This design was run with a modified .lib file in place of the original IHP SG13G2 PDK's. Gate delays, capacitances and power were changed (see the excerpt below), so these are not the results of the original IHP SG13G2. The PDK's .lef, .gds and wire RC files are unchanged.

==> src/rtl/rf_scan_ctrl_pkg.sv <==
// Shared beamforming definitions: scan sequencer state encoding and reader constants.
package rf_scan_ctrl_pkg;

    localparam int SMP_IDX_W   = 16;
    localparam int READER_WRAP = 24099;

    typedef enum logic [2:0] {
        ST_IDLE     = 3'd0,
        ST_REWIND   = 3'd1,
        ST_STREAM   = 3'd2,
        ST_DRAIN    = 3'd3,
        ST_LINE_END = 3'd4,
        ST_ABORT    = 3'd5
    } scan_state_t;

endpackage

==> src/rtl/rf_scan_ctrl_line_counter.sv <==
// Clearable up-counter with a flag raised while the count sits at MAX-1.
module rf_line_counter
    import rf_scan_ctrl_pkg::*;
#(
    parameter int W   = SMP_IDX_W,
    parameter int MAX = 32
) (
    input  logic         i_clk,
    input  logic         i_reset,
    input  logic         i_clr,
    input  logic         i_inc,
    output logic [W-1:0] o_count,
    output logic         o_tc
);

    localparam logic [W-1:0] LAST = W'(MAX - 1);

    logic [W-1:0] r_count;

    always_ff @(posedge i_clk) begin
        if (i_reset || i_clr)
            r_count <= '0;
        else if (i_inc)
            r_count <= r_count + W'(1);
    end

    assign o_count = r_count;
    assign o_tc    = (r_count == LAST);

endmodule

==> src/rtl/rf_scan_ctrl.sv <==
// Scan-line sequencer: sweeps the RF sample reader once per line for a whole frame
// and emits a valid/index strobe aligned with the reader's registered outputs.
module rf_scan_ctrl
    import rf_scan_ctrl_pkg::*;
#(
    parameter int N_SAMPLES = 32,
    parameter int N_LINES   = 8,
    parameter int LINE_W    = 8
) (
    input  logic                 i_clk,
    input  logic                 i_reset,
    input  logic                 i_start,
    input  logic                 i_abort,
    input  logic                 i_advance,
    output logic                 o_inc_count,
    output logic                 o_rd_reset,
    output logic                 o_smp_valid,
    output logic [SMP_IDX_W-1:0] o_smp_idx,
    output logic [LINE_W-1:0]    o_line_idx,
    output logic                 o_smp_last,
    output logic                 o_line_done,
    output logic                 o_frame_done,
    output logic                 o_busy
);

    localparam logic [SMP_IDX_W-1:0] N_SMP = SMP_IDX_W'(N_SAMPLES);

    scan_state_t          r_state;
    logic                 r_rd_reset;
    logic                 r_smp_valid;
    logic [SMP_IDX_W-1:0] r_smp_idx;
    logic                 r_smp_last;
    logic                 r_line_done;
    logic                 r_frame_done;
    logic                 r_busy;

    logic [SMP_IDX_W-1:0] w_issued;
    logic                 w_issue_tc;
    logic [LINE_W-1:0]    w_line_idx;
    logic                 w_line_tc;
    logic                 w_inc_count;
    logic                 w_issue_clr;
    logic                 w_line_clr;
    logic                 w_line_inc;

    // Abort and reset also block the issue so the reader never advances past a cancel.
    assign w_inc_count = (r_state == ST_STREAM) && i_advance && !i_abort && !i_reset
                         && (w_issued < N_SMP);
    assign w_issue_clr = (r_state == ST_REWIND);
    assign w_line_clr  = (r_state == ST_IDLE) && i_start && !i_abort;
    assign w_line_inc  = (r_state == ST_LINE_END) && !w_line_tc && !i_abort;

    rf_line_counter #(.W(SMP_IDX_W), .MAX(N_SAMPLES)) u_issued (
        .i_clk   (i_clk),
        .i_reset (i_reset),
        .i_clr   (w_issue_clr),
        .i_inc   (w_inc_count),
        .o_count (w_issued),
        .o_tc    (w_issue_tc)
    );

    rf_line_counter #(.W(LINE_W), .MAX(N_LINES)) u_line (
        .i_clk   (i_clk),
        .i_reset (i_reset),
        .i_clr   (w_line_clr),
        .i_inc   (w_line_inc),
        .o_count (w_line_idx),
        .o_tc    (w_line_tc)
    );

    always_ff @(posedge i_clk) begin
        if (i_reset) begin
            r_state      <= ST_IDLE;
            r_rd_reset   <= 1'b0;
            r_smp_valid  <= 1'b0;
            r_smp_idx    <= '0;
            r_smp_last   <= 1'b0;
            r_line_done  <= 1'b0;
            r_frame_done <= 1'b0;
            r_busy       <= 1'b0;
        end else begin
            // Sample strobe trails the issue by the reader's one-cycle latency.
            r_smp_valid  <= w_inc_count;
            r_smp_idx    <= w_issued;
            r_smp_last   <= w_inc_count && w_issue_tc;
            r_rd_reset   <= 1'b0;
            r_line_done  <= 1'b0;
            r_frame_done <= 1'b0;
            if (r_state != ST_IDLE && i_abort) begin
                r_state    <= ST_ABORT;
                r_rd_reset <= 1'b1;
                r_busy     <= 1'b1;
            end else begin
                case (r_state)
                    ST_IDLE: begin
                        if (i_start && !i_abort) begin
                            r_state    <= ST_REWIND;
                            r_rd_reset <= 1'b1;
                            r_busy     <= 1'b1;
                        end
                    end
                    ST_REWIND: r_state <= ST_STREAM;
                    ST_STREAM: begin
                        if (w_inc_count && w_issue_tc)
                            r_state <= ST_DRAIN;
                    end
                    ST_DRAIN: begin
                        r_state      <= ST_LINE_END;
                        r_line_done  <= 1'b1;
                        r_frame_done <= w_line_tc;
                    end
                    ST_LINE_END: begin
                        if (w_line_tc) begin
                            r_state <= ST_IDLE;
                            r_busy  <= 1'b0;
                        end else begin
                            r_state    <= ST_REWIND;
                            r_rd_reset <= 1'b1;
                        end
                    end
                    default: begin
                        r_state <= ST_IDLE;
                        r_busy  <= 1'b0;
                    end
                endcase
            end
        end
    end

    assign o_inc_count  = w_inc_count;
    assign o_rd_reset   = r_rd_reset;
    assign o_smp_valid  = r_smp_valid;
    assign o_smp_idx    = r_smp_idx;
    assign o_line_idx   = w_line_idx;
    assign o_smp_last   = r_smp_last;
    assign o_line_done  = r_line_done;
    assign o_frame_done = r_frame_done;
    assign o_busy       = r_busy;

endmodule

==> config.mk <==
export PLATFORM = ihp-sg13g2
export DESIGN_NAME = rf_scan_ctrl
export DESIGN_NICKNAME = d
export VERILOG_FILES = /design/src/rtl/rf_scan_ctrl_pkg.sv /design/src/rtl/rf_scan_ctrl_line_counter.sv /design/src/rtl/rf_scan_ctrl.sv
export SDC_FILE = /design/constraint.sdc
export NUM_CORES = 1
export LEC_CHECK = 0
export BUFFER_PORTS_ARGS = -buffer_cell sg13g2_buf_2
export CORE_MARGIN = 22
export CORE_UTILIZATION = 61
export DETAILED_ROUTE_END_ITERATION = 12
export LIB_FILES = /design/modified/sg13g2_stdcell_typ_1p20V_25C.lib
export PLACE_DENSITY = 0.93
export SLEW_MARGIN = 20
export SYNTH_ARGS = -nofsm -noshare
export SYNTH_HDL_FRONTEND = slang
export SYNTH_HIERARCHICAL = 1
export SYNTH_SLANG_ARGS = --single-unit
==> constraint.sdc <==
create_clock -name i_clk -period 5.3 [get_ports i_clk]
set_input_delay 0.265 -clock i_clk [delete_from_list [all_inputs] [get_ports i_clk]]
set_output_delay 0.265 -clock i_clk [all_outputs]
set_load 0.05 [all_outputs]
==> ihp-sg13g2_excerpts/config.mk <==
# Excerpt of ihp-sg13g2/config.mk
# The design's config.mk overrides what is set with ?=.
export DONT_USE_CELLS += \
sg13g2_lgcp_1 \
sg13g2_sighold \
sg13g2_slgcp_1 \
sg13g2_dfrbp_2
export CORE_MARGIN ?= 17.5
export PLACE_DENSITY ?= 0.65
export MIN_ROUTING_LAYER    ?= Metal2
export MAX_ROUTING_LAYER    ?= Metal5
==> ihp-sg13g2_excerpts/tech.lef <==
# Excerpt of ihp-sg13g2/lef/sg13g2_tech.lef
LAYER Metal2
  TYPE ROUTING ;
  DIRECTION VERTICAL ;
  PITCH 0.48 ;
  WIDTH 0.20 ;
END Metal2
LAYER Metal3
  TYPE ROUTING ;
  DIRECTION HORIZONTAL ;
  PITCH 0.42 ;
  WIDTH 0.20 ;
END Metal3
LAYER Metal4
  TYPE ROUTING ;
  DIRECTION VERTICAL ;
  PITCH 0.48 ;
  WIDTH 0.20 ;
END Metal4
LAYER Metal5
  TYPE ROUTING ;
  DIRECTION HORIZONTAL ;
  PITCH 0.42 ;
  WIDTH 0.20 ;
END Metal5
# Excerpt of ihp-sg13g2/lef/sg13g2_stdcell.lef
SITE CoreSite
  CLASS CORE ;
  SIZE 0.48 BY 3.78 ;
END CoreSite
==> ihp-sg13g2_excerpts/setRC.tcl <==
# Excerpt of ihp-sg13g2/setRC.tcl
# Resistance in kohm and capacitance in pF, per um of wire. Final timing uses extracted values instead.
set_layer_rc -layer Metal2 -resistance 2.53519E-03 -capacitance 1.69121E-04
set_layer_rc -layer Metal3 -resistance 1.54329E-03 -capacitance 1.82832E-04
set_layer_rc -layer Metal4 -resistance 6.31424E-04 -capacitance 1.66454E-04
set_layer_rc -layer Metal5 -resistance 6.84051E-04 -capacitance 8.57431E-05
set_wire_rc -signal -resistance 2.07259E-03 -capacitance 1.73072E-04
set_wire_rc -clock -resistance 2.48603E-03 -capacitance 1.44812E-04
==> ihp-sg13g2_excerpts/modified/cells.lib <==
/* modified .lib: these are not the original PDK's values */
/* Excerpt of the modified library that the flow read. Cells: for some kinds of gate, the type with
   the most instances after synthesis (run 1). It also covers part of the worst setup path after
   layout (run 1). Some of that path's arcs have their delay table, with only the index points near
   the path's slews and loads. Where several tables fit an arc's edges, the slowest sets its delay;
   tables that set no delay on this path are left out. The other tables are samples, cut to their
   first index points. Everything else is left out. */
/* /design/modified/sg13g2_stdcell_typ_1p20V_25C.lib (modified) */
library (sg13g2_stdcell_typ_1p20V_25C) {
  delay_model : table_lookup;
  capacitive_load_unit (1,pf);
  leakage_power_unit : "1pW";
  time_unit : "1ns";
  voltage_unit : "1V";
  input_threshold_pct_fall : 50;
  input_threshold_pct_rise : 50;
  nom_voltage : 1.2;
  output_threshold_pct_fall : 50;
  output_threshold_pct_rise : 50;
  slew_lower_threshold_pct_fall : 20;
  slew_lower_threshold_pct_rise : 20;
  slew_upper_threshold_pct_fall : 80;
  slew_upper_threshold_pct_rise : 80;
  power_lut_template (POWER_7x7ds1) {
    variable_1 : input_transition_time;
    variable_2 : total_output_net_capacitance;
  }
  lu_table_template (TIMING_DELAY_7x7ds1) {
    variable_1 : input_net_transition;
    variable_2 : total_output_net_capacitance;
  }
  power_lut_template (passive_POWER_7x1ds1) {
    variable_1 : input_transition_time;
  }
  cell (sg13g2_a21oi_1) {
    area : 9.072;
    cell_leakage_power : 155.689;
    pin (Y) {
      direction : "output";
      function : "!((A1*A2)+B1)";
      timing () {
        related_pin : "A1";
        timing_sense : negative_unate;
        timing_type : combinational;
        cell_rise (TIMING_DELAY_7x7ds1) {
          index_1 ("0.0186, 0.0966, 0.174");
          index_2 ("0.001, 0.0234, 0.039");
          values ( \
            "0.0516012, 0.196573, 0.29561", \
            "0.0799126, 0.232278, 0.331781", \
            "0.0954103, 0.262297, 0.363066" \
          );
        }
      }
    }
    pin (A1) {
      direction : "input";
      capacitance : 0.00286322;
    }
    pin (A2) {
      direction : "input";
      capacitance : 0.00289702;
    }
    pin (B1) {
      direction : "input";
      capacitance : 0.00273438;
    }
  }
  cell (sg13g2_and2_1) {
    area : 9.072;
    cell_leakage_power : 375.675;
    pin (X) {
      direction : "output";
      function : "(A*B)";
      timing () {
        related_pin : "A";
        timing_sense : positive_unate;
        timing_type : combinational;
        cell_rise (TIMING_DELAY_7x7ds1) {
          index_1 ("0.0186, 0.0966");
          index_2 ("0.001, 0.0234");
          values ( \
            "0.0676235, 0.137784", \
            "0.100457, 0.17161" \
          );
        }
      }
    }
    pin (A) {
      direction : "input";
      capacitance : 0.00205947;
    }
    pin (B) {
      direction : "input";
      capacitance : 0.00205426;
    }
  }
  cell (sg13g2_buf_1) {
    area : 7.2576;
    cell_leakage_power : 189.745;
    pin (X) {
      direction : "output";
      function : "A";
      timing () {
        related_pin : "A";
        timing_sense : positive_unate;
        timing_type : combinational;
        cell_rise (TIMING_DELAY_7x7ds1) {
          index_1 ("0.0966, 0.174, 0.3294");
          index_2 ("0.0234, 0.039");
          values ( \
            "0.214888, 0.27774", \
            "0.245922, 0.308654", \
            "0.291894, 0.354508" \
          );
        }
      }
    }
    pin (A) {
      direction : "input";
      capacitance : 0.00233129;
    }
  }
  cell (sg13g2_dfrbpq_1) {
    area : 48.9888;
    cell_leakage_power : 1199.71;
    pin (Q) {
      direction : "output";
      function : "IQ";
      timing () {
        related_pin : "CLK";
        timing_sense : non_unate;
        timing_type : rising_edge;
        cell_fall (TIMING_DELAY_7x7ds1) {
          index_1 ("0.0186, 0.0966");
          index_2 ("0.0234, 0.039");
          values ( \
            "0.330406, 0.385095", \
            "0.390028, 0.444933" \
          );
        }
      }
    }
    pin (CLK) {
      direction : "input";
      capacitance : 0.00235423;
      internal_power () {
        rise_power (passive_POWER_7x1ds1) {
          index_1 ("0.0186, 0.0966, 0.174");
          values ( \
            "0.0119305, 0.0115133, 0.0115419" \
          );
        }
      }
    }
    pin (D) {
      direction : "input";
      capacitance : 0.00120668;
    }
    pin (RESET_B) {
      direction : "input";
      capacitance : 0.00432366;
    }
    ff (IQ,IQN) {
      clear : "RESET_B'";
      clocked_on : "CLK";
      next_state : "D";
    }
  }
  cell (sg13g2_inv_1) {
    area : 5.4432;
    cell_leakage_power : 143.647;
    pin (Y) {
      direction : "output";
      function : "!(A)";
      timing () {
        related_pin : "A";
        timing_sense : negative_unate;
        timing_type : combinational;
        cell_rise (TIMING_DELAY_7x7ds1) {
          index_1 ("0.0186, 0.0966, 0.174");
          index_2 ("0.001, 0.0234, 0.039");
          values ( \
            "0.027968, 0.11546, 0.174266", \
            "0.0541734, 0.173235, 0.234385", \
            "0.0672646, 0.219001, 0.287282" \
          );
        }
      }
    }
    pin (A) {
      direction : "input";
      capacitance : 0.00226529;
    }
  }
  cell (sg13g2_mux2_1) {
    area : 18.144;
    cell_leakage_power : 463.117;
    pin (X) {
      direction : "output";
      function : "(!S*A0)+(S*A1)";
      timing () {
        related_pin : "S";
        timing_sense : negative_unate;
        timing_type : combinational;
        when : "(A0 * !A1)";
        cell_fall (TIMING_DELAY_7x7ds1) {
          index_1 ("0.174, 0.3294, 0.6408");
          index_2 ("0.001, 0.0234, 0.039");
          values ( \
            "0.313091, 0.419828, 0.478793", \
            "0.362527, 0.469416, 0.528219", \
            "0.434836, 0.541764, 0.60072" \
          );
        }
      }
      internal_power () {
        related_pin : "S";
        rise_power (POWER_7x7ds1) {
          index_1 ("0.0186, 0.0966");
          index_2 ("0.001, 0.0234");
          values ( \
            "0.00644451, 0.00671473", \
            "0.00637966, 0.00663618" \
          );
        }
      }
    }
    pin (A0) {
      direction : "input";
      capacitance : 0.00197419;
    }
    pin (A1) {
      direction : "input";
      capacitance : 0.00204807;
    }
    pin (S) {
      direction : "input";
      capacitance : 0.00358572;
    }
  }
  cell (sg13g2_nand2_1) {
    area : 7.2576;
    pin (Y) {
      direction : "output";
      function : "!(A*B)";
      timing () {
        related_pin : "A";
        timing_sense : negative_unate;
        timing_type : combinational;
        cell_fall (TIMING_DELAY_7x7ds1) {
          index_1 ("0.174, 0.3294");
          index_2 ("0.0234, 0.039");
          values ( \
            "0.219306, 0.294507", \
            "0.280299, 0.36852" \
          );
        }
      }
    }
    pin (A) {
      direction : "input";
      capacitance : 0.00251076;
    }
    pin (B) {
      direction : "input";
      capacitance : 0.00259096;
    }
  }
  cell (sg13g2_nand4_1) {
    area : 10.8864;
    cell_leakage_power : 150.178;
    pin (Y) {
      direction : "output";
      function : "!(A*B*C*D)";
    }
    pin (A) {
      direction : "input";
      capacitance : 0.0024978;
    }
    pin (B) {
      direction : "input";
      capacitance : 0.002619;
    }
    pin (C) {
      direction : "input";
      capacitance : 0.00263529;
    }
    pin (D) {
      direction : "input";
      capacitance : 0.00260943;
    }
  }
  cell (sg13g2_nor2_1) {
    area : 7.2576;
    cell_leakage_power : 119.41;
    pin (Y) {
      direction : "output";
      function : "!(A+B)";
      internal_power () {
        related_pin : "B";
        rise_power (POWER_7x7ds1) {
          index_1 ("0.0186, 0.0966, 0.174");
          index_2 ("0.001, 0.0234, 0.039");
          values ( \
            "0.00171762, 0.00203889, 0.00204082", \
            "0.00165348, 0.00184412, 0.00187143", \
            "0.00177197, 0.00182711, 0.00184175" \
          );
        }
      }
    }
    pin (A) {
      direction : "input";
      capacitance : 0.00212848;
    }
    pin (B) {
      direction : "input";
      capacitance : 0.00204334;
    }
  }
  cell (sg13g2_nor4_1) {
    area : 10.8864;
    pin (Y) {
      direction : "output";
      function : "!(A+B+C+D)";
      timing () {
        related_pin : "B";
        timing_sense : negative_unate;
        timing_type : combinational;
        cell_rise (TIMING_DELAY_7x7ds1) {
          index_1 ("0.0966, 0.174, 0.3294");
          index_2 ("0.001, 0.0234");
          values ( \
            "0.140116, 0.41623", \
            "0.157379, 0.437864", \
            "0.181729, 0.479163" \
          );
        }
      }
    }
    pin (A) {
      direction : "input";
      capacitance : 0.00209072;
    }
    pin (B) {
      direction : "input";
      capacitance : 0.0021021;
    }
    pin (C) {
      direction : "input";
      capacitance : 0.00208063;
    }
    pin (D) {
      direction : "input";
      capacitance : 0.00198281;
    }
  }
  cell (sg13g2_o21ai_1) {
    area : 9.072;
    cell_leakage_power : 268.477;
    pin (Y) {
      direction : "output";
      function : "!((A1+A2)*B1)";
      timing () {
        related_pin : "A1";
        timing_sense : negative_unate;
        timing_type : combinational;
        cell_rise (TIMING_DELAY_7x7ds1) {
          index_1 ("0.0186, 0.0966");
          index_2 ("0.001, 0.0234, 0.039");
          values ( \
            "0.110288, 0.368985, 0.546124", \
            "0.157325, 0.422453, 0.600059" \
          );
        }
      }
    }
    pin (A1) {
      direction : "input";
      capacitance : 0.00333783;
    }
    pin (A2) {
      direction : "input";
      capacitance : 0.00330719;
    }
    pin (B1) {
      direction : "input";
      capacitance : 0.00317753;
    }
  }
  cell (sg13g2_or3_1) {
    area : 12.7008;
    cell_leakage_power : 293.834;
    pin (X) {
      direction : "output";
      function : "(A+B+C)";
      timing () {
        related_pin : "A";
        timing_sense : positive_unate;
        timing_type : combinational;
        cell_rise (TIMING_DELAY_7x7ds1) {
          index_1 ("0.0186, 0.0966, 0.174");
          index_2 ("0.001, 0.0234, 0.039");
          values ( \
            "0.102645, 0.210193, 0.279692", \
            "0.167653, 0.275828, 0.345264", \
            "0.21185, 0.321762, 0.391137" \
          );
        }
      }
    }
    pin (A) {
      direction : "input";
      capacitance : 0.00241263;
    }
    pin (B) {
      direction : "input";
      capacitance : 0.0023507;
    }
    pin (C) {
      direction : "input";
      capacitance : 0.00223486;
    }
  }
  cell (sg13g2_tiehi) {
    area : 7.2576;
    cell_leakage_power : 113.81;
    pin (L_HI) {
      direction : "output";
      function : "1";
    }
  }
  cell (sg13g2_xor2_1) {
    area : 14.5152;
    cell_leakage_power : 343.76;
    pin (X) {
      direction : "output";
      function : "(A^B)";
      timing () {
        related_pin : "A";
        timing_sense : non_unate;
        timing_type : combinational;
        cell_rise (TIMING_DELAY_7x7ds1) {
          index_1 ("0.0186, 0.0966");
          index_2 ("0.001, 0.0234");
          values ( \
            "0.0980728, 0.318414", \
            "0.145857, 0.373691" \
          );
        }
      }
    }
    pin (A) {
      direction : "input";
      capacitance : 0.00436641;
    }
    pin (B) {
      direction : "input";
      capacitance : 0.00390306;
    }
  }
}
(results with the modified .lib)
[The excerpt's cells in the synthesized netlist (run 1)]
Cells by type
  dfrbpq_1: count 49, total area 2400.5 um2
  nor2_1: count 21, total area 152.4 um2
  and2_1: count 12, total area 108.9 um2
  o21ai_1: count 12, total area 108.9 um2
  nand4_1: count 10, total area 108.9 um2
  mux2_1: count 9, total area 163.3 um2
  nor4_1: count 8, total area 87.1 um2
  a21oi_1: count 8, total area 72.6 um2
  nand2_1: count 7, total area 50.8 um2
  xor2_1: count 5, total area 72.6 um2
  buf_1: count 5, total area 36.3 um2
  or3_1: count 4, total area 50.8 um2
  inv_1: count 4, total area 21.8 um2
  tiehi: count 3, total area 21.8 um2
  types not in the excerpt (17): count 65, total area 745.7 um2
  all cells: count 222, total area 4202.2 um2

[Slew, load and delay along the final worst setup path (run 1)]
With extracted wires. A load is pins plus wire; the timer also models wire resistance, so a delay can differ from the table's value at that load.
Start of the path
  kind: reg2reg
  clock arrival at the launching flip-flop: 0.3578 ns
Arc by arc
  dfrbpq_1: timing arc CLK to Q, edge in and out rise to fall, input wire delay 0.0000 ns, input transition 0.0680 ns, load 0.0298 pF, cell delay 0.3901 ns
  nor4_2: timing arc A to Y, edge in and out fall to rise, input wire delay 0.0004 ns, input transition 0.1529 ns, load 0.0069 pF, cell delay 0.1902 ns
  nand2_2: timing arc B to Y, edge in and out rise to fall, input wire delay 0.0000 ns, input transition 0.1325 ns, load 0.0160 pF, cell delay 0.1124 ns
  nor3_2: timing arc B to Y, edge in and out fall to rise, input wire delay 0.0003 ns, input transition 0.0803 ns, load 0.0084 pF, cell delay 0.1214 ns
  buf_1: timing arc A to X, edge in and out rise to rise, input wire delay 0.0001 ns, input transition 0.1088 ns, load 0.0387 pF, cell delay 0.2808 ns
  nand2_1: timing arc A to Y, edge in and out rise to fall, input wire delay 0.0007 ns, input transition 0.2346 ns, load 0.0308 pF, cell delay 0.2809 ns
  nor4_1: timing arc B to Y, edge in and out fall to rise, input wire delay 0.0002 ns, input transition 0.2306 ns, load 0.0050 pF, cell delay 0.2176 ns
  mux2_1: timing arc S to X, edge in and out rise to fall, input wire delay 0.0000 ns, input transition 0.1837 ns, load 0.0021 pF, cell delay 0.3216 ns
End of the path
  data arrival time: 2.2747 ns
  required time: 5.4798 ns
  setup slack: 3.2051 ns

(results with the modified .lib)
==> summary.md, run 1 <==
| Metric | Value |
|---|---|
| Top_reg_cell synth | `dfrbpq_1` |
| GPL Wtd Cong | `0.4972` |
| Status | `finished clean` |
| Post-CTS sizing | `0` |
| Clk sink count | `49` |
| CTS Buffer Depth | `2` |
| Congestion Overflow GR | `0` |
| Fin nets | `326` |
| Final Max Slew Viols | `0` |
| Largest net degree at the start of global routing | `9` |
| Unique masters post-synth | `31` |
| Hold_buf cts | `0` |
| Hold Violations, Final | `0` |
| DRC errors left | `0` |
| Reg2reg end | `u_issued/o_count[11]` |
| Well Taps | `0` |
| Final period util | `39.53%` |
| DR iter-0 viols | `105` |
| Post-CTS setup buffer count | `0` |
| Final hold slack | `0.1468 ns` |
| R2R depth | `7` |
| Startpoint types | `register` |
| Power density over the cells | `141.4 nW/µm²` |
| Hpwl dp | `5440 µm` |
| Via density | `5.543` |
| Diode count | `0` |
| Most frequent cell after synthesis | `dfrbpq_1` |
| Clock latency on the worst-skew pair | `0.36 ns` |
| Hold path depth | `2` |
| Initial antenna violation count | `0` |
| Die area | `16130 µm²` |
| Chip Width | `127 µm` |
| Mapped Cells | `222` |
| RR Startpoint | `u_issued/o_count[10]` |
| Routed WL per cell | `22.15 µm` |
| Initial core utilization | `64.12%` |
| Yosys top cell area share | `57.12%` |
| WHS Endpoint | `r_state[1]` |
| Layout area overhead | `20.68%` |
| Worst Path Required | `5.48 ns` |
| Hold Crit Start | `i_abort` |
| Synthesized area | `4202 µm²` |
| Wl on Metal2 | `4124 µm` |
| Clk pin slew, worst setup/hold paths | `0.07 ns` |
| Max-cap violations | `0` |
| P_leak | `240.5 nW` |
| Cell taking the most area after synthesis | `dfrbpq_1` |
| Hold/Removal Path Class | `input port to register` |
| Layout cell share with drive strength beyond 1 | `17.79%` |
| Crit. End Element | `register` |
| Unrepaired setup endpoints after global routing | `false` |
| Detailed Route WL | `7220 µm` |
| Aggregate global-route resource usage | `6.411%` |
| First-pass GRT wire length | `11340 µm` |
| Clock Skews | `0.008421 ns` |
| Crit path max fanout | `8` |
| Vias in the first global route | `1828` |
| CTS H-tree depth | `3` |
| Sequential share of the synthesized area | `57.12%` |
| Design Area, Final | `5071 µm²` |
| Mapped Avg Cell Area | `18.93 µm²` |
| Post-layout util | `77.38%` |
| PortBufs | `35` |
| Post-route ant nets | `0` |
| Std cell rows | `21` |
| Die Y | `127 µm` |
| Dpl cell area | `4890 µm²` |
| Total power | `716.8 µW` |
| I/O Pins | `36` |
| DP Worst Slack | `3.229 ns` |
| DR pass1 iterations | `4` |
| Routed wl Metal4 | `181 µm` |
| Final min period | `2.095 ns` |
| Worst vdd ir | `1.748 mV` |
| CP Data Arrival Time | `2.27 ns` |
| Vias | `1807` |
| Root Buffer | `buf_4` |
| Slew @ Worst Pin | `0.3666 ns` |
| Core area | `6554 µm²` |
| # setup viols final | `0` |
| Metal3 routed WL | `2914 µm` |
| R2R Setup Slk | `3.21 ns` |
| Finished Layout Cells | `326` |
| Worst slew margin | `85.38%` |
| CTS Buf Count | `9` |
| TNS Setup | `0 ns` |
| Max-fanout violation count | `0` |
| Min setup slack post-route | `3.205 ns` |
| Largest cells by area after synthesis | `dfrbpq_1, nor2b_1, mux2_1` |
| Max frequency | `477.3 MHz` |
| Placed cells | `310` |
| Critical Setup Path Class | `register to register` |
| CTS tree | `built` |
| Synth Warn # | `5` |
| Yosys reg bits | `49` |
| Commonest cells in the netlist | `dfrbpq_1, nor2_1, nor2b_1` |
-- power breakdown --
| part | switching, mW | internal, mW |
|---|---|---|
| combinational | 0.0263 | 0.0110 |
| sequential | 0.00213 | 0.543 |
| clock | 0.0757 | 0.0582 |
| total | 0.104 | 0.612 |
-- cell families (layout without fill, tap and decap cells) --
group / after synthesis / count (layout) / share of synthesized area (%)
buffers and inverters: 11 / 69 / 2.073
XOR/XNOR: 9 / 9 / 3.109
AND/OR/NAND/NOR: 118 / 118 / 28.02
other: 3 / 49 / 0.5181
flip-flops: 49 / 49 / 57.12
AO/OA/AOI/OAI: 23 / 23 / 5.268
multiplexers: 9 / 9 / 3.886
-- state kept, by name, summed over array words and instances (netlist names) --
register / flops
o_busy: 1
o_frame_done: 1
o_line_done: 1
o_rd_reset: 1
o_smp_idx: 16
o_smp_last: 1
o_smp_valid: 1
r_state: 3
u_issued/o_count: 16
u_line/o_count: 8
-- critical path, stage by stage, from the launching register on --
cell and delay, ns:
dfrbpq_1 0.39, nor4_2 0.19, nand2_2 0.11, nor3_2 0.12
buf_1 0.28, nand2_1 0.28, nor4_1 0.22, mux2_1 0.32
-- final cells by class --
type	count	area, µm²
Tie cell	49	355.6
Fill cell	275	1482
Sequential cell	49	2400
Multi-Input combinational cell	159	1693
Inverter	4	21.77
Clock buffer	16	181.4
Timing Repair Buffer	49	419.1
-- placed cells by master (no fill, tap or decap), types with 3 or more instances in the layout --
cell,count
nor3_1,8
and2_1,12
or3_2,3
nor4_2,4
tiehi,49
buf_1,21
nor2_1,21
xnor2_1,4
nor4_1,8
buf_4,9
nand2b_1,3
and3_1,3
dfrbpq_1,49
inv_1,4
or3_1,4
o21ai_1,12
or2_1,3
a21oi_1,8
nor2b_1,19
mux2_1,9
xor2_1,5
buf_2,35
nand2_1,7
nand3_1,5
nand4_1,10
-- how the worst max path moves through the flow --
stage,startpoint,to,depth (start not counted)
after global routing,u_issued/o_count[10],u_issued/o_count[12],7
final,u_issued/o_count[10],u_issued/o_count[11],7
after detailed placement,u_issued/o_count[10],u_issued/o_count[11],7
after CTS,u_issued/o_count[10],u_issued/o_count[11],7
after floorplan,r_state[1],u_issued/o_count[11],6
after global placement,u_issued/o_count[10],u_issued/o_count[12],7
-- routing by layer --
layer	vias up	share of wire, %	global-route usage (%)
Metal5	-	0	0
Metal2	808	57	17.66
Metal1	967	-	-
Metal4	0	2.5	0
Metal3	32	40	9.089
Power figures use the tool's default switching activity.
==> inputs of run 2 (changes only) <==
Settings changed: CORE_UTILIZATION 61 to 51, PLACE_DENSITY 0.93 to 0.83.
Clock period 5.3 ns to 1.8 ns, I/O delays scaled along.
(results with the modified .lib)
==> run 2 against run 1 <==
  * Via count is 9.4% higher
  * Sequential share of layout area decreased by 3.0 points
  * Setup slack worse by 3.2 ns
  * Final cell count rose by 11%
  * Fmax grew 19%
  * Cell area increased by 7.3%
  * Worst hold slack worse by 0.097 ns
  * Flip-flop and latch count did not move
  * Combinational power rose to 3.3 times the previous value
==> summary.md, run 2 (synthesized netlist as in run 1, its figures left out) <==
| Metric | Value |
|---|---|
| CP Data Arrival Time | `1.91 ns (-0.36 ns)` |
| Hold Crit Start | `i_abort` |
| Largest net degree at the start of global routing | `9 (unchanged)` |
| CTS H-tree depth | `3 (unchanged)` |
| Worst vdd ir | `3.123 mV (+79%)` |
| Detailed Route WL | `7484 µm (+3.7%)` |
| Max frequency | `569.1 MHz (+19%)` |
| Critical Setup Path Class | `register to register` |
| Startpoint types | `register` |
| CTS tree | `built` |
| Total power | `2.116 mW (+200%)` |
| Reg2reg end | `u_issued/o_count[4]` |
| Grt Metal4 use | `0% (unchanged)` |
| Metal2 Use GR | `15.33% (-2.3 points)` |
| CTS Buffer Depth | `2 (unchanged)` |
| Metal3 Resource Use GR | `8.048% (-1.0 points)` |
| DR iter-0 viols | `164 (+56%)` |
| Core area | `7845 µm² (+20%)` |
| Clk pin slew, worst setup/hold paths | `0.06 ns (about the same)` |
| WHS Endpoint | `o_smp_valid` |
| Diode count | `0 (unchanged)` |
| CP startpoint | `r_state[1]` |
| Layer with the highest usage | `Metal2` |
| Die Y | `134.8 µm (+6.1%)` |
| Power density over the cells | `389.0 nW/µm² (+180%)` |
| Vias in the first global route | `1926 (+5.4%)` |
| Max-cap violations | `0 (unchanged)` |
| Initial core utilization | `53.56% (-11 points)` |
| Std cell rows | `23 (+9.5%)` |
| Max-fanout violation count | `0 (unchanged)` |
| Final period util | `97.61% (+58 points)` |
| R2R depth | `8 (+1)` |
| DRC errors left | `0 (unchanged)` |
| Hold/Removal Path Class | `input port to register` |
| Slew @ Worst Pin | `0.3810 ns (+0.01445 ns)` |
| Crit. End Element | `register` |
| Layout cell share with drive strength beyond 1 | `20.39% (+2.6 points)` |
| TNS Setup | `0 ns (unchanged)` |
| Vias | `1976 (+9.4%)` |
| # setup viols final | `0 (unchanged)` |
| Clock Skews | `0.01031 ns (+0.001893 ns)` |
| Clk sink count | `49 (unchanged)` |
| Most Frequent Cell on Critical Path | `buf_1` |
| Most frequent cells in the layout | `buf_1, tiehi, dfrbpq_1` |
| DR pass1 iterations | `4 (unchanged)` |
| Post-route ant nets | `0 (unchanged)` |
| CP max stage delay | `0.32 ns (-0.07 ns)` |
| CTS Buf Count | `9 (unchanged)` |
| RR Startpoint | `r_state[1]` |
| Layout area overhead | `29.45%` |
| PortBufs | `35 (unchanged)` |
| P_leak | `343.0 nW (+43%)` |
| Hpwl dp | `5597 µm (+2.9%)` |
| Unrepaired setup endpoints after global routing | `true` |
| Slowest-stage cell, CP | `dfrbpq_2` |
| Routed WL per cell | `20.62 µm (-6.9%)` |
| Via density | `5.444 (-1.8%)` |
| Congestion Overflow GR | `0 (unchanged)` |
| Worst slew margin | `84.80% (-0.58 points)` |
| Hold Violations, Final | `0 (unchanged)` |
| Post-layout util | `69.33% (-8.0 points)` |
| Status | `finished clean` |
| Most common cell after layout, fill and taps aside | `buf_1` |
| Die area | `18160 µm² (+13%)` |
| R2R Setup Slk | `0.04 ns (-3.16 ns)` |
| Crit path max fanout | `5 (-3)` |
| Root Buffer | `buf_4` |
| Clock latency on the worst-skew pair | `0.35 ns (about the same)` |
| Chip Width | `134.8 µm (+6.1%)` |
| Worst Path Required | `1.95 ns (-3.53 ns)` |
| Final Max Slew Viols | `0 (unchanged)` |
| I/O Pins | `36 (unchanged)` |
| First-pass GRT wire length | `11360 µm (+0.19%)` |
| Final min period | `1.757 ns (-0.3379 ns)` |
| GPL Wtd Cong | `0.4954 (-0.36%)` |
| Fin nets | `363 (+11%)` |
| CP cell instances | `nor2b_2, nand4_1, nor3_2, buf_1, nand3_1, buf_1, o21ai_1, a21oi_1` |
| Well Taps | `0 (unchanged)` |
| Initial antenna violation count | `0 (unchanged)` |
| Aggregate global-route resource usage | `5.610% (-0.80 points)` |
| Hold path depth | `4 (+2)` |
==> run 2: cell types whose count changed in the layout (fill, tap and decap cells not counted), sizes merged <==
| cell | delta |
|---|---|
| buf | +35 |
| dlygate4sd3 | +2 |
==> run 2: per-layer routing <==
metal	wire (µm)	share of wire (%)
Metal5	0	0
Metal4	275	3.7
Metal3	2982	40
Metal2	4226	56
==> run 2: layout make-up <==
cell class                 count  area [µm²]
fill                         384        2406
clock buffer                  16       181.4
multi-input combinational    159        1738
timing repair buffer          86       731.2
inverter                       4       21.77
sequential                    49        2411
tie                           49       355.6
==> run 2: what timing repair did <==
action                     in CTS  in global routing
setup endpoints to repair       4                 15
hold endpoints to repair        1                  1
hold buffers                    1                  1
setup buffers                   1                  8
pin swaps                       1                 10
gates resized for setup         1                  7
==> run 2: power breakdown <==
part / internal [mW] / total, mW / switching, mW
clock network: 0.171 / 0.386 / 0.215
logic: 0.0413 / 0.122 / 0.0803
registers: 1.60 / 1.61 / 0.00718
total: 1.81 / 2.12 / 0.302
==> run 2: worst max path at each step <==
stage,to,slack (ns),cells after the start
floorplan,u_issued/o_count[7],-0.15,6
global placement,u_line/o_count[7],0.04,8
detailed placement,u_line/o_count[6],-0.04,8
CTS,u_line/o_count[6],0.0005,8
global route,u_issued/o_count[7],-0.06,6
finish,u_issued/o_count[4],0.04,8
==> run 2: per-stage QoR <==
stage	area, µm²	setup slack, ns	hold slack, ns	std cells
final	5440	0.04296	0.04956	363
after global routing	5440	-0.06142	0.03424	363
after CTS	5333	0.0004523	0.01838	354
after detailed placement	5126	-0.03670	0.3179	336
after global placement	5126	0.04299	0.3101	336
after floorplan	4567	-0.1453	0.1737	268
==> run 2: critical path, delay by kind of cell, from the launching register on <==
kind            cells  cell delay (ns)
compound gates      2             0.27
simple gates        4             0.63
buf+inv             2             0.35
flops               1             0.32
==> inputs of run 3 (changes only) <==
Settings changed: CORE_ASPECT_RATIO set to 1.75.
(results with the modified .lib)
==> run 3 against run 2 <==
  * The flow now finishes with violations (setup timing)
  * Flip-flop and latch count did not move
  * Fmax down 4.5%
  * Largest power group unchanged
  * Combinational power is essentially flat
  * Sequential power about the same
  * Sequential share of layout area shrank 0.33 points
  * Largest cell class unchanged
  * Cell area up 0.67%
  * Non-clock buffer count shrank 2
  * Global-route usage increased by 0.32 points
  * First-iteration DRC count decreased by 30%
==> summary.md, run 3 (synthesized netlist as in run 1, its figures left out) <==
| Metric | Value |
|---|---|
| Metal3 routed WL | `2469 µm (-17%)` |
| End of the critical path | `u_issued/o_count[7]` |
| Worst slew margin | `89.52% (+4.7 points)` |
| Clk sink count | `49 (unchanged)` |
| Max-fanout violation count | `0 (unchanged)` |
| Slowest-stage cell, CP | `dfrbpq_2` |
| RR Startpoint | `r_state[1]` |
| DR iter-0 viols | `114 (-30%)` |
| Wl on Metal2 | `4950 µm (+17%)` |
| Final period util | `102.2% (+4.6 points)` |
| CTS Buffer Depth | `2 (unchanged)` |
| Routed WL per cell | `21.90 µm (+6.2%)` |
| Min setup slack post-route | `-0.03997 ns (-0.08293 ns)` |
| Most common cell after layout, fill and taps aside | `tiehi` |
| Critical Setup Path Class | `register to register` |
| Congestion Overflow GR | `0 (unchanged)` |
| Layout area overhead | `30.31%` |
| R2R depth | `8 (unchanged)` |
| Die area | `18480 µm² (+1.7%)` |
| Hold/Removal Path Class | `input port to register` |
| Chip Width | `112.6 µm (-16%)` |
| CTS Buf Count | `9 (unchanged)` |
| TNS Setup | `-0.03997 ns (-0.03997 ns)` |
| CP max stage delay | `0.32 ns (about the same)` |
| CTS tree | `built` |
| Design Area, Final | `5476 µm² (+0.67%)` |
| Std cell rows | `31 (+35%)` |
| Initial antenna violation count | `0 (unchanged)` |
| Die Y | `164.1 µm (+22%)` |
| CTS H-tree depth | `3 (unchanged)` |
| Routed wl Metal4 | `486 µm (+77%)` |
| Aggregate global-route resource usage | `5.930% (+0.32 points)` |
| CP cell instances | `nor2b_2, nand4_1, nor3_2, nand4_1, buf_1, buf_1, o21ai_1, a21oi_2` |
| First-pass GRT wire length | `11790 µm (+3.7%)` |
| Power density over the cells | `387.6 nW/µm² (-0.36%)` |
| Most frequent cells in the layout | `tiehi, buf_1, dfrbpq_1` |
| Clock Skews | `0.007216 ns (-0.003098 ns)` |
| Reg2reg end | `u_issued/o_count[7]` |
| Vias | `1956 (-1.0%)` |
| Total power | `2.123 mW (+0.31%)` |
| I/O Pins | `36 (unchanged)` |
| P_leak | `364.8 nW (+6.3%)` |
| Post-route ant nets | `0 (unchanged)` |
| Worst vdd ir | `4.341 mV (+39%)` |
| Slew @ Worst Pin | `0.2629 ns (-0.1181 ns)` |
| Final hold slack | `0.01852 ns (-0.03104 ns)` |
| Max-cap violations | `0 (unchanged)` |
| Largest net degree at the start of global routing | `9 (unchanged)` |
| Max frequency | `543.5 MHz (-4.5%)` |
| Fillers | `379 (-1.3%)` |
| Final Max Slew Viols | `0 (unchanged)` |
| Hold Violations, Final | `0 (unchanged)` |
| R2R Setup Slk | `-0.04 ns (-0.08 ns)` |
| Final min period | `1.840 ns (+0.08293 ns)` |
| # setup viols final | `1 (+1)` |
| Clk pin slew, worst setup/hold paths | `0.07 ns (about the same)` |
| Hpwl dp | `6127 µm (+9.5%)` |
| DRC errors left | `0 (unchanged)` |
| Crit. End Element | `register` |
| Unrepaired setup endpoints after global routing | `true` |
| Crit path max fanout | `5 (unchanged)` |
| Vias in the first global route | `1783 (-7.4%)` |
| Well Taps | `0 (unchanged)` |
| Status | `complete, but fails checks` |
| DR pass1 iterations | `4 (unchanged)` |
| GPL Wtd Cong | `0.4918 (-0.73%)` |
| Hold path depth | `3 (-1)` |
| CP Data Arrival Time | `2.00 ns (+0.09 ns)` |
| Clock latency on the worst-skew pair | `0.35 ns (about the same)` |
| Worst Path Required | `1.96 ns (about the same)` |
| DP Worst Slack | `0.02974 ns (+0.06644 ns)` |
| CP startpoint | `r_state[1]` |
| Diode count | `0 (unchanged)` |
| Fin nets | `361 (-0.55%)` |
| Startpoint types | `register` |
| Failing checks | `setup timing` |
| Layout cell share with drive strength beyond 1 | `22.99% (+2.6 points)` |
| Core area | `7987 µm² (+1.8%)` |
| Root Buffer | `buf_4` |
| Initial core utilization | `52.61% (-0.95 points)` |
| Via density | `5.418 (-0.46%)` |
| PortBufs | `35 (unchanged)` |
| Detailed Route WL | `7906 µm (+5.6%)` |
| Dpl cell area | `5115 µm² (-0.21%)` |
-- run 3: cell types whose count changed in the layout (fill, tap and decap cells not counted), moves of 2 or more --
cell / change
buf_1: -5
buf_8: +2
nor3_1: -2
nor3_2: +2
dlygate4sd3_1: -2
buf_2: +3
-- run 3: metal layers --
| layer | vias to the layer above | share of wire [%] | track usage [%] |
|---|---|---|---|
| Metal1 | 1040 | - | - |
| Metal2 | 856 | 63 | 19.08 |
| Metal3 | 60 | 31 | 6.287 |
| Metal4 | 0 | 6.1 | 0.1059 |
| Metal5 | - | 0 | 0 |
-- run 3: layout make-up --
| cell class | count | area (µm²) | area share [%] |
|---|---|---|---|
| inverters | 4 | 21.77 | 0.3976 |
| tie cells | 49 | 355.6 | 6.494 |
| multi-input cells | 159 | 1771 | 32.34 |
| clock buffers | 16 | 181.4 | 3.313 |
| repair buffers | 84 | 736.6 | 13.45 |
| flip-flops and latches | 49 | 2410 | 44.00 |
-- run 3: report_power, final --
part,switching (mW),internal [mW]
registers,0.00765,1.60
logic,0.0831,0.0394
clock network,0.220,0.171
total,0.311,1.81
-- run 3: how the worst min path moves through the flow --
stage          startpoint  slack [ns]     endpoint
2_1_floorplan     i_abort        0.17   r_state[1]
3_3_place_gp      i_reset        0.39  o_line_done
3_5_place_dp      i_abort        0.39  o_line_done
4_1_cts           i_abort       0.009  o_line_done
5_1_grt           i_abort       0.005  o_line_done
6_report          i_abort        0.02  o_line_done
-- run 3: through the flow --
step / cells / util (%)
after floorplan: 268 / -
after global placement: 334 / 64.04
after detailed placement: 334 / 64.04
after CTS: 350 / 66.54
after global routing: 361 / 68.56
final: 361 / 68.56
-- run 3: timing repair --
item                       CTS  global route
pin swaps                    1             6
setup endpoints to repair    4            13
setup buffers                0            11
gates resized for setup      4            12
hold buffers                 0             0
-- run 3: critical path, delay by kind of cell, from the launching register on --
family	cells	cell delay, ns
and+or+nand+nor	4	0.71
DFF	1	0.32
buffers and inverters	2	0.31
AOI/OAI and AO/OA	2	0.31
